--- src/rtl/reg_mux_pipe.sv ---
// Programmable-latency register chain (0..DEPTH stages) with per-item valid, occupancy and flush-on-reconfigure.
// Latency = lat_q enabled edges (0 = combinational bypass); no backpressure, ce stalls every stage.
module reg_mux_pipe #(
  parameter int WIDTH = 18,
  parameter int DEPTH = 4,
  localparam int LW = $clog2(DEPTH + 1)
) (
  input  logic             clk,
  input  logic             rst_n,
  input  logic             ce,
  input  logic             sclr,
  input  logic [LW-1:0]    lat_sel,
  input  logic             in_valid,
  input  logic [WIDTH-1:0] din,
  output logic [WIDTH-1:0] dout,
  output logic             out_valid,
  output logic [LW-1:0]    occupancy,
  output logic             drop,
  output logic             cfg_err
);

  localparam logic [LW-1:0] DEPTH_L = LW'(DEPTH);

  logic [DEPTH:1][WIDTH-1:0] stage;
  logic [DEPTH:1]            vld;
  logic [LW-1:0]             lat_q;
  logic [LW-1:0]             eff_sel;
  logic                      range_err;
  logic                      lat_chg;
  logic                      any_vld;

  assign range_err = (lat_sel > DEPTH_L);
  assign eff_sel   = range_err ? DEPTH_L : lat_sel;
  assign lat_chg   = (eff_sel != lat_q);

  // Tap select by equality compare only, so lat_q can never index past DEPTH.
  always_comb begin
    dout      = din;
    out_valid = in_valid;
    occupancy = '0;
    any_vld   = 1'b0;
    for (int k = 1; k <= DEPTH; k++) begin
      if (LW'(k) <= lat_q) begin
        occupancy = occupancy + LW'(vld[k]);
        any_vld   = any_vld | vld[k];
      end
      if (LW'(k) == lat_q) begin
        dout      = stage[k];
        out_valid = vld[k];
      end
    end
  end

  always_ff @(posedge clk or negedge rst_n) begin
    if (!rst_n) begin
      stage <= '0;
      vld   <= '0;
      lat_q <= '0;
      drop  <= 1'b0;
    end else if (sclr) begin
      stage <= '0;
      vld   <= '0;
      lat_q <= eff_sel;
      drop  <= 1'b0;
    end else if (lat_chg) begin
      // Flush valids but keep data; the incoming item is discarded silently.
      vld   <= '0;
      lat_q <= eff_sel;
      drop  <= any_vld;
    end else if (ce) begin
      stage[1] <= din;
      vld[1]   <= in_valid;
      for (int k = 2; k <= DEPTH; k++) begin
        stage[k] <= stage[k-1];
        vld[k]   <= vld[k-1];
      end
      drop <= 1'b0;
    end else begin
      drop <= 1'b0;
    end
  end

  always_ff @(posedge clk or negedge rst_n) begin
    if (!rst_n) begin
      cfg_err <= 1'b0;
    end else if (range_err) begin
      cfg_err <= 1'b1;
    end
  end

endmodule

--- config.mk ---
export PLATFORM = asap7
export DESIGN_NAME = reg_mux_pipe
export DESIGN_NICKNAME = d
export VERILOG_FILES = /design/src/rtl/reg_mux_pipe.sv
export SDC_FILE = /design/constraint.sdc
export NUM_CORES = 1
export LEC_CHECK = 0
export ABC_AREA = 1
export BUFFER_PORTS_ARGS = -buffer_cell BUFx2_ASAP7_75t_R
export CAP_MARGIN = 20
export CORE_MARGIN = 1.5
export CORE_UTILIZATION = 50
export CORNER = BC
export DETAILED_ROUTE_END_ITERATION = 12
export GPL_TIMING_DRIVEN = 0
export PLACE_DENSITY_LB_ADDON = 0.1
export REMOVE_ABC_BUFFERS = 1
export SETUP_SLACK_MARGIN = 15.0
export SKIP_CTS_REPAIR_TIMING = 1
export SYNTH_ARGS = -nofsm -noshare
export SYNTH_HDL_FRONTEND = slang
export SYNTH_SLANG_ARGS = --single-unit
--- constraint.sdc ---
# times in ps, capacitances in fF
create_clock -name clk -period 320 [get_ports clk]
set_input_delay 80 -clock clk [delete_from_list [all_inputs] [get_ports clk]]
set_output_delay 80 -clock clk [all_outputs]
set_load 1 [all_outputs]
# Yosys cells after proc, flatten, opt, wreduce, memory -nomap -nowiden
# Index checks and enable logic that the tools add are counted.
[word_totals]
ff_bits = 81
output_inout_bits = 24
word_cells = 56
[classes]
order_cmp = 5
n_addsub = 3
reduce_logical = 4
eq_ne = 6
bitwise = 3
mux = 27
[op_table]
columns = ["operator", "count"]
rows = [
  ["$mux 72", 3],
  ["$mux 18", 4],
  ["$mux 3", 5],
  ["$mux 4", 3],
  ["$mux 1", 11],
  ["$add 3x1->3", 2],
  ["$eq 2x3->1 const A", 2],
  ["$le 2x3->1 const A", 2],
  ["$reduce_bool 2->1", 2],
  ["$eq 1x3->1 const A", 1],
  ["$eq 3x3->1 const A", 1],
  ["$gt 3x3->1 const B", 1],
  ["$le 1x3->1 const A", 1],
  ["$le 3x3->1 const A", 1],
  ["$ne 3x3->1", 1],
  ["$or 1x1->1", 3],
  ["$reduce_bool 3->1", 1],
  ["$add 1x1->2", 1],
  ["$mux 2", 1],
  ["$ne 2x2->1 const B", 1],
  ["$reduce_and 2->1", 1],
]

# Logic depth before layout (Yosys ltp)
# Gate-level depths: netlist of run 1.
[depth]
ltp_word = 10
ltp_mapped = 10
ltp_nobuf = 7

# Worst setup path before layout of run 1
# Ideal clock, no wire load.
[synth_path]
path_type = "register to output"
startpoint = "register lat_q[2]"
endpoint = "output dout[10]"
arrival_ps = 189.8
stages_incl_launch_ff = 10
slack_ps = 50.2
path_cell_list = "DFFASRHQNx1 -> BUFx2 -> NAND2x1 -> NOR2x1 -> BUFx3 -> BUFx3 -> NOR2x1 -> AOI21x1 -> AOI21x1 -> OAI22x1"
[synth_between]
elab_chain_cells = 5
elab_cells_between_ends = 8
cone_classes = "eq/ne: 4; mux: 4"
[synth_rtl]
columns = ["item", "line", "text"]
rows = [
  ["start, declared", "26", "logic [LW-1:0] lat_q;"],
  ["start signal, assigned", "63", "lat_q <= eff_sel;"],
  ["start signal, assigned", "68", "lat_q <= eff_sel;"],
  ["$eq 1x3->1", "47", "if (LW'(k) == lat_q) begin"],
  ["$mux 18 (3 in series)", "47", ""],
  ["$mux 18 (*)", "47", ""],
  ["end, declared", "15", "output logic [WIDTH-1:0] dout,"],
]
# Every way passes the cells marked *; elsewhere a longest branch is shown, timed or not.

# Worst setup path in the final report of run 1
[layout_path]
startpoint = "register lat_q[0]"
endpoint = "output dout[4]"
# Same word-level chain as after synthesis.

==> impl_metrics.yaml, run 1 <==
pwr:
  leakagePower_nw: 48.04
  switching_share: 0.3784
  p_seq_frac: 0.316
  power_switching_mw: 0.2694
  peakVddDrop_mv: 2.757
  powerDensity_nw_per_um2: 7722
  intPower_mw: 0.4424
  pwr-share-comb: 0.297
  pwr-share-clk: 0.387
  finalPower_mw: 0.7118
finish:
  final_nets: 696
  fillers: 831
  n_antenna_cell: 0
  fin_area_um2: 92.17
  drive_gt1_frac: 0.2626
  area_delta_synth_final_pct: 19.55
clock_network:
  worstSkewPairLatency_ps: 48
  clock_sinks: 81
  cts_buffer_depth: 2
  cts_inserted_buffers: 9
  cts_tree: "built"
  cts_root_buf: "BUFx4"
  cts_max_level: 3
  clk_pin_slew_worst_paths_ps: 18
grt:
  grt_first_pass_wirelength_um: 2627
  grt_max_degree: 70
  grtUsageTotal: 0.08411
  overflow: 0
  grt_pass1_vias: 5103
sta:
  skew_ps: 2.549
  fin_crit_sh: 1.003
  maxSlewHeadroom: 0.4527
  finalCriticalPeriod_ps: 321.0
  setup_ws_ps: -1.047
  fmax_mhz: 3115
  finalSetupViolations: 7
  worst_slew_pin_slew_ps: 175.1
  slew_violations: 0
  hold_viol_final: 0
  setup_tns_ps: -4.432
  whs_ps: 35.68
  rsz0062_at_grt: "true"
synthesis:
  yosysWarningCount: 1
  yosys.area_share.simple: 0.2451
  synth_xor_area_frac: 0.004160
  syn_area_per_cell_um2: 0.1407
  synth_top_area_share: 0.3983
  yosysSeqAreaShare: 0.3983
  yosysUniqueCellTypes: 24
  ys_ff_latch: 81
  synth_compound_area_frac: 0.2770
  synth_comb_area_leader: "compound AO/OA/AOI/OAI gates"
  synthCells: 548
  synth_top_area_cell: "DFFASRHQNx1"
  yosys-top-cells-area: "DFFASRHQNx1, OAI21x1, OR4x1"
  synthAdderAreaFrac: 0
  synth_area_um2: 77.10
detailed_routing:
  firstDrtPassIters: 3
  detail_route.wl_per_cell_um: 2.272
  drt_iter0_drc: 84
  vias: 5669
  wirelength_um: 1736
  antenna_left: 0
  drc: 0
  viasPerCell: 7.420
worst_hold_path:
  holdPathEnd: "lat_q[2]"
  hp-start: "lat_sel[2]"
  hold-path-cell-count: 1
  min-delay-path-class: "input pin to flop"
setup_path:
  crit_arrival_ps: 241
  reg2regPathDepth: 11
  r2r_slack_ps: 22
  critPathMaxFanout: 12
  timing.rr.end: "stage[28]"
  end_kind: "output port"
  critical_path_class: "flop to output port"
  r2r_start: "lat_q[2]"
  crit_required_ps: 240
  worstSetupStartpointType: "flop"
floorplan:
  start_util: 0.5131
  fp.dieH_um: 15.42
  rows: 45
  io_pins: 50
  dieArea_um2: 237.7
  die_w_um: 15.42
  coreArea_um2: 150.2
run_status:
  violations: "setup timing"
  status: "finished with violations"
flow_run:
  maxCapViolCount: 0
placed_design:
  dp_hpwl_um: 1027
  globalplace.congestion: 0.5105
  numPortBuffers: 49
  dp_slack_ps: -149.9
  post_dp_cell_area_um2: 85.35
-- synthesized netlist by cell type, drive strengths merged --
cell	instances
OR4	68
OAI22	18
XOR2	2
NOR2	31
AND2	1
OA21	1
OR2	50
INV	22
AOI211	1
BUF	58
NAND2	32
AO21	31
DFFASRHQN	81
AOI21	44
NAND3	6
AND3	8
NOR3	2
TIEHI	1
OAI21	91
-- critical path, stage by stage, from the launching register on --
cell,delay [ps]
DFFASRHQNx1,48
BUFx3,22
BUFx6f,15
NOR2x2,22
BUFx12f,22
NOR2x1,11
AOI21x1,11
AOI21x1,9
OAI22x1,9
BUFx2,17
-- kinds of logic after synthesis --
kind of cell	count (synthesis)
AO/OA/AOI/OAI	186
XOR/XNOR	2
buffers and inverters	80
flip-flops	81
other	1
AND/OR/NAND/NOR	198
-- area by class of cell --
cell class	count	area, µm²	share of cell area
sequential	81	30.71	0.3331
multi-input combinational	387	41.70	0.4524
timing repair inverter	1	0.1021	0.001107
clock buffer	14	1.808	0.01961
clock inverter	1	0.07290	0.0007909
tie	81	3.543	0.03844
tap	90	2.624	0.02847
inverter	22	1.385	0.01503
timing repair buffer	87	10.24	0.1110
-- flip-flops by register name (all words and copies together), names as in the netlist --
signal and count:
cfg_err 1, vld 4, stage 72, lat_q 3, drop 1
-- cells in the final DEF, fill, tap and decap left out, types with 23 or more instances in the layout --
cell type    count
DFFASRHQNx1     81
NOR2x1          23
OR4x1           68
TIEHIx1         81
BUFx3           33
OAI21x1         91
AO21x1          30
BUFx2           33
NAND2x1         28
AOI21x1         44
OR2x2           50
-- worst max-delay path by stage --
stage	start	to	slack [ps]	cells past startpoint
3_3_place_gp	lat_sel[2]	stage[64]	-401	8
2_1_floorplan	lat_sel[2]	stage[0]	-255	7
3_5_place_dp	lat_sel[2]	stage[10]	-150	9
4_1_cts	lat_q[0]	dout[11]	-109	7
5_1_grt	lat_q[0]	dout[2]	-11	9
6_report	lat_q[0]	dout[4]	-1	9
-- stage by stage --
| stage | cells | utilization |
|---|---|---|
| global route | 764 | 0.6135 |
| CTS | 736 | 0.5806 |
| detailed placement | 721 | 0.5681 |
| global placement | 709 | 0.5459 |
| finish | 764 | 0.6135 |
| floorplan | 570 | - |
-- per-layer routing --
layer,track usage,wire length [µm],up-vias,share of wire
M7,0,0,-,0
M6,0,0,0,0
M5,0.02387,41,0,0.024
M4,0.01932,145,44,0.084
M3,0.1639,858,328,0.49
M2,0.2026,691,3213,0.40
M1,-,-,2084,-
-- power by group through the flow --
stage	combinational, mW	clock [mW]	sequential [mW]
2_1_floorplan	0.113	0	0.232
3_3_place_gp	0.167	0	0.233
3_5_place_dp	0.185	0	0.233
4_1_cts	0.186	0.278	0.226
5_1_grt	0.220	0.289	0.225
6_report	0.211	0.276	0.225
Note: power is estimated with default switching activity, not from simulation.
==> inputs of run 2 (changes only) <==
==> constraint.sdc (replaced) <==
# times in ps, capacitances in fF
create_clock -name clk -period 270 [get_ports clk]
set_input_delay 67.5 -clock clk [delete_from_list [all_inputs] [get_ports clk]]
set_output_delay 67.5 -clock clk [all_outputs]
set_load 1 [all_outputs]
==> run 2 against run 1 <==
Effect of this change: the flow still finishes with violations (setup timing); cell count increased by 3.7%; via count increased by 5.6%; non-clock buffer count increased by 26; sequential share of layout area decreased by 1.4 points; utilization increased by 2.7 points; routed wire length increased by 8.2%; critical path type unchanged; highest routed layer unchanged.
==> impl_metrics.yaml, run 2 (synthesis results as in run 1) <==
setup_path:
  crit_required_ps: 203
  cp_slowest_cell: "DFFASRHQNx1"
  crit_arrival_ps: 247
  critPathMaxFanout: 8
  end_kind: "output port"
  worstSetupStartpointType: "flop"
  critical_path_class: "flop to output port"
  path_cells: "BUFx3 -> BUFx6f -> NAND2x2 -> NOR2x2 -> BUFx12f -> NOR2x2 -> AOI21x1 -> AOI21x1 -> OAI22x1 -> BUFx3"
  max_stage_delay_ps: 41
finish:
  largest_reg_flops: 72
  area_delta_synth_final_pct: 24.74
  final_nets: 724
  reg_top3: "stage (72), vld (4), lat_q (3)"
  top_register: "stage"
  final_cells: 792
  final_core_util: 0.6401
  final_common_cell: "OAI21x1"
  n_antenna_cell: 0
  drive_gt1_frac: 0.3034
  layout_common_cells: "OAI21x1, DFFASRHQNx1, TIEHIx1, OR4x1, OR2x2"
detailed_routing:
  antenna_left: 0
  drt_iter0_drc: 116
  firstDrtPassIters: 3
  wirelength_um: 1878
  drc: 0
  detail_route.wl_per_cell_um: 2.371
  vias: 5988
  viasPerCell: 7.561
floorplan:
  die_w_um: 15.42
  coreArea_um2: 150.2
  io_pins: 50
  fp.dieH_um: 15.42
  dieArea_um2: 237.7
  start_util: 0.5131
  rows: 45
clock_network:
  clk_pin_slew_worst_paths_ps: 18
  cts_root_buf: "BUFx4"
  worstSkewPairLatency_ps: 48
  cts_inserted_buffers: 9
  cts_tree: "built"
  clock_sinks: 81
  cts_max_level: 3
  cts_buffer_depth: 2
sta:
  setup_ws_ps: -44.73
  hold_viol_final: 0
  setup_tns_ps: -893.5
  fmax_mhz: 3177
  skew_ps: 2.575
  finalCriticalPeriod_ps: 314.7
  fin_crit_sh: 1.166
  maxSlewHeadroom: 0.4116
  worst_slew_pin_slew_ps: 188.3
  rsz0062_at_grt: "true"
  slew_violations: 0
  finalSetupViolations: 22
placed_design:
  dp_hpwl_um: 1027
  globalplace.congestion: 0.5105
  dp.cells: 721
  numPortBuffers: 49
pwr:
  pwr-share-clk: 0.374
  powerDensity_nw_per_um2: 9120
  p_seq_frac: 0.304
  switching_share: 0.3768
  leakagePower_nw: 52.77
  peakVddDrop_mv: 3.292
  power_switching_mw: 0.3304
  pwr-share-comb: 0.323
  intPower_mw: 0.5466
  finalPower_mw: 0.8771
flow_run:
  maxCapViolCount: 0
grt:
  grt_pass1_vias: 5103
  grtUsageTotal: 0.08411
  grt_first_pass_wirelength_um: 2627
  overflow: 0
  grt_max_degree: 70
run_status:
  violations: "setup timing"
  status: "finished with violations"
worst_hold_path:
  min-delay-path-class: "input pin to flop"
-- run 2: through the flow --
stage / cell area [µm²] / setup WS, ps / hold WS [ps]
finish: 96.17 / -44.73 / 22.00
detailed placement: 85.35 / -187.4 / 37.31
CTS: 87.23 / -149.2 / 20.64
global placement: 82.03 / -438.2 / 37.23
global route: 96.17 / -53.50 / 19.87
floorplan: 75.83 / -292.8 / 35.80
-- run 2: worst paths after layout --
path / start / to / slack (ps) / cells after the start
setup / recovery: lat_q[1] / dout[1] / -45 / 10
hold / removal: lat_sel[2] / lat_q[2] / 22 / 1
setup reg to reg: lat_q[2] / stage[28] / 3 / 11
hold reg to reg: cfg_err / cfg_err / 38 / 1
max in group asynchronous: rst_n / stage[19] / 157 / 3
min in group asynchronous: rst_n / stage[71] / 28 / 1
-- run 2: routing by layer --
| layer | global-route usage | wire, µm |
|---|---|---|
| M7 | 0 | 0 |
| M6 | 0 | 0 |
| M5 | 0.02387 | 37 |
| M4 | 0.01932 | 188 |
| M3 | 0.1639 | 945 |
| M2 | 0.2026 | 707 |
-- run 2: layout make-up --
class	instances	area (µm²)
Clock buffer	14	1.808
Clock inverter	1	0.07290
Fill cell	798	54.08
Inverter	22	1.239
Multi-Input combinational cell	389	42.44
Sequential cell	81	30.71
Tap cell	90	2.624
Tie cell	81	3.543
Timing Repair Buffer	113	13.63
Timing Repair inverter	1	0.1021
-- run 2: worst max-delay path: cells and delay by family, from the launching register on --
| family | cells | cell delay, ps |
|---|---|---|
| buffers and inverters | 4 | 73 |
| and+or+nand+nor | 3 | 44 |
| DFF | 1 | 41 |
| AOI/OAI and AO/OA | 3 | 31 |
-- run 2: power groups by stage --
stage / Clock [mW] / Combinational, mW / Sequential [mW]
2_1_floorplan: 0 / 0.134 / 0.275
3_3_place_gp: 0 / 0.198 / 0.276
3_5_place_dp: 0 / 0.219 / 0.276
4_1_cts: 0.329 / 0.220 / 0.268
5_1_grt: 0.343 / 0.294 / 0.266
6_report: 0.328 / 0.283 / 0.266
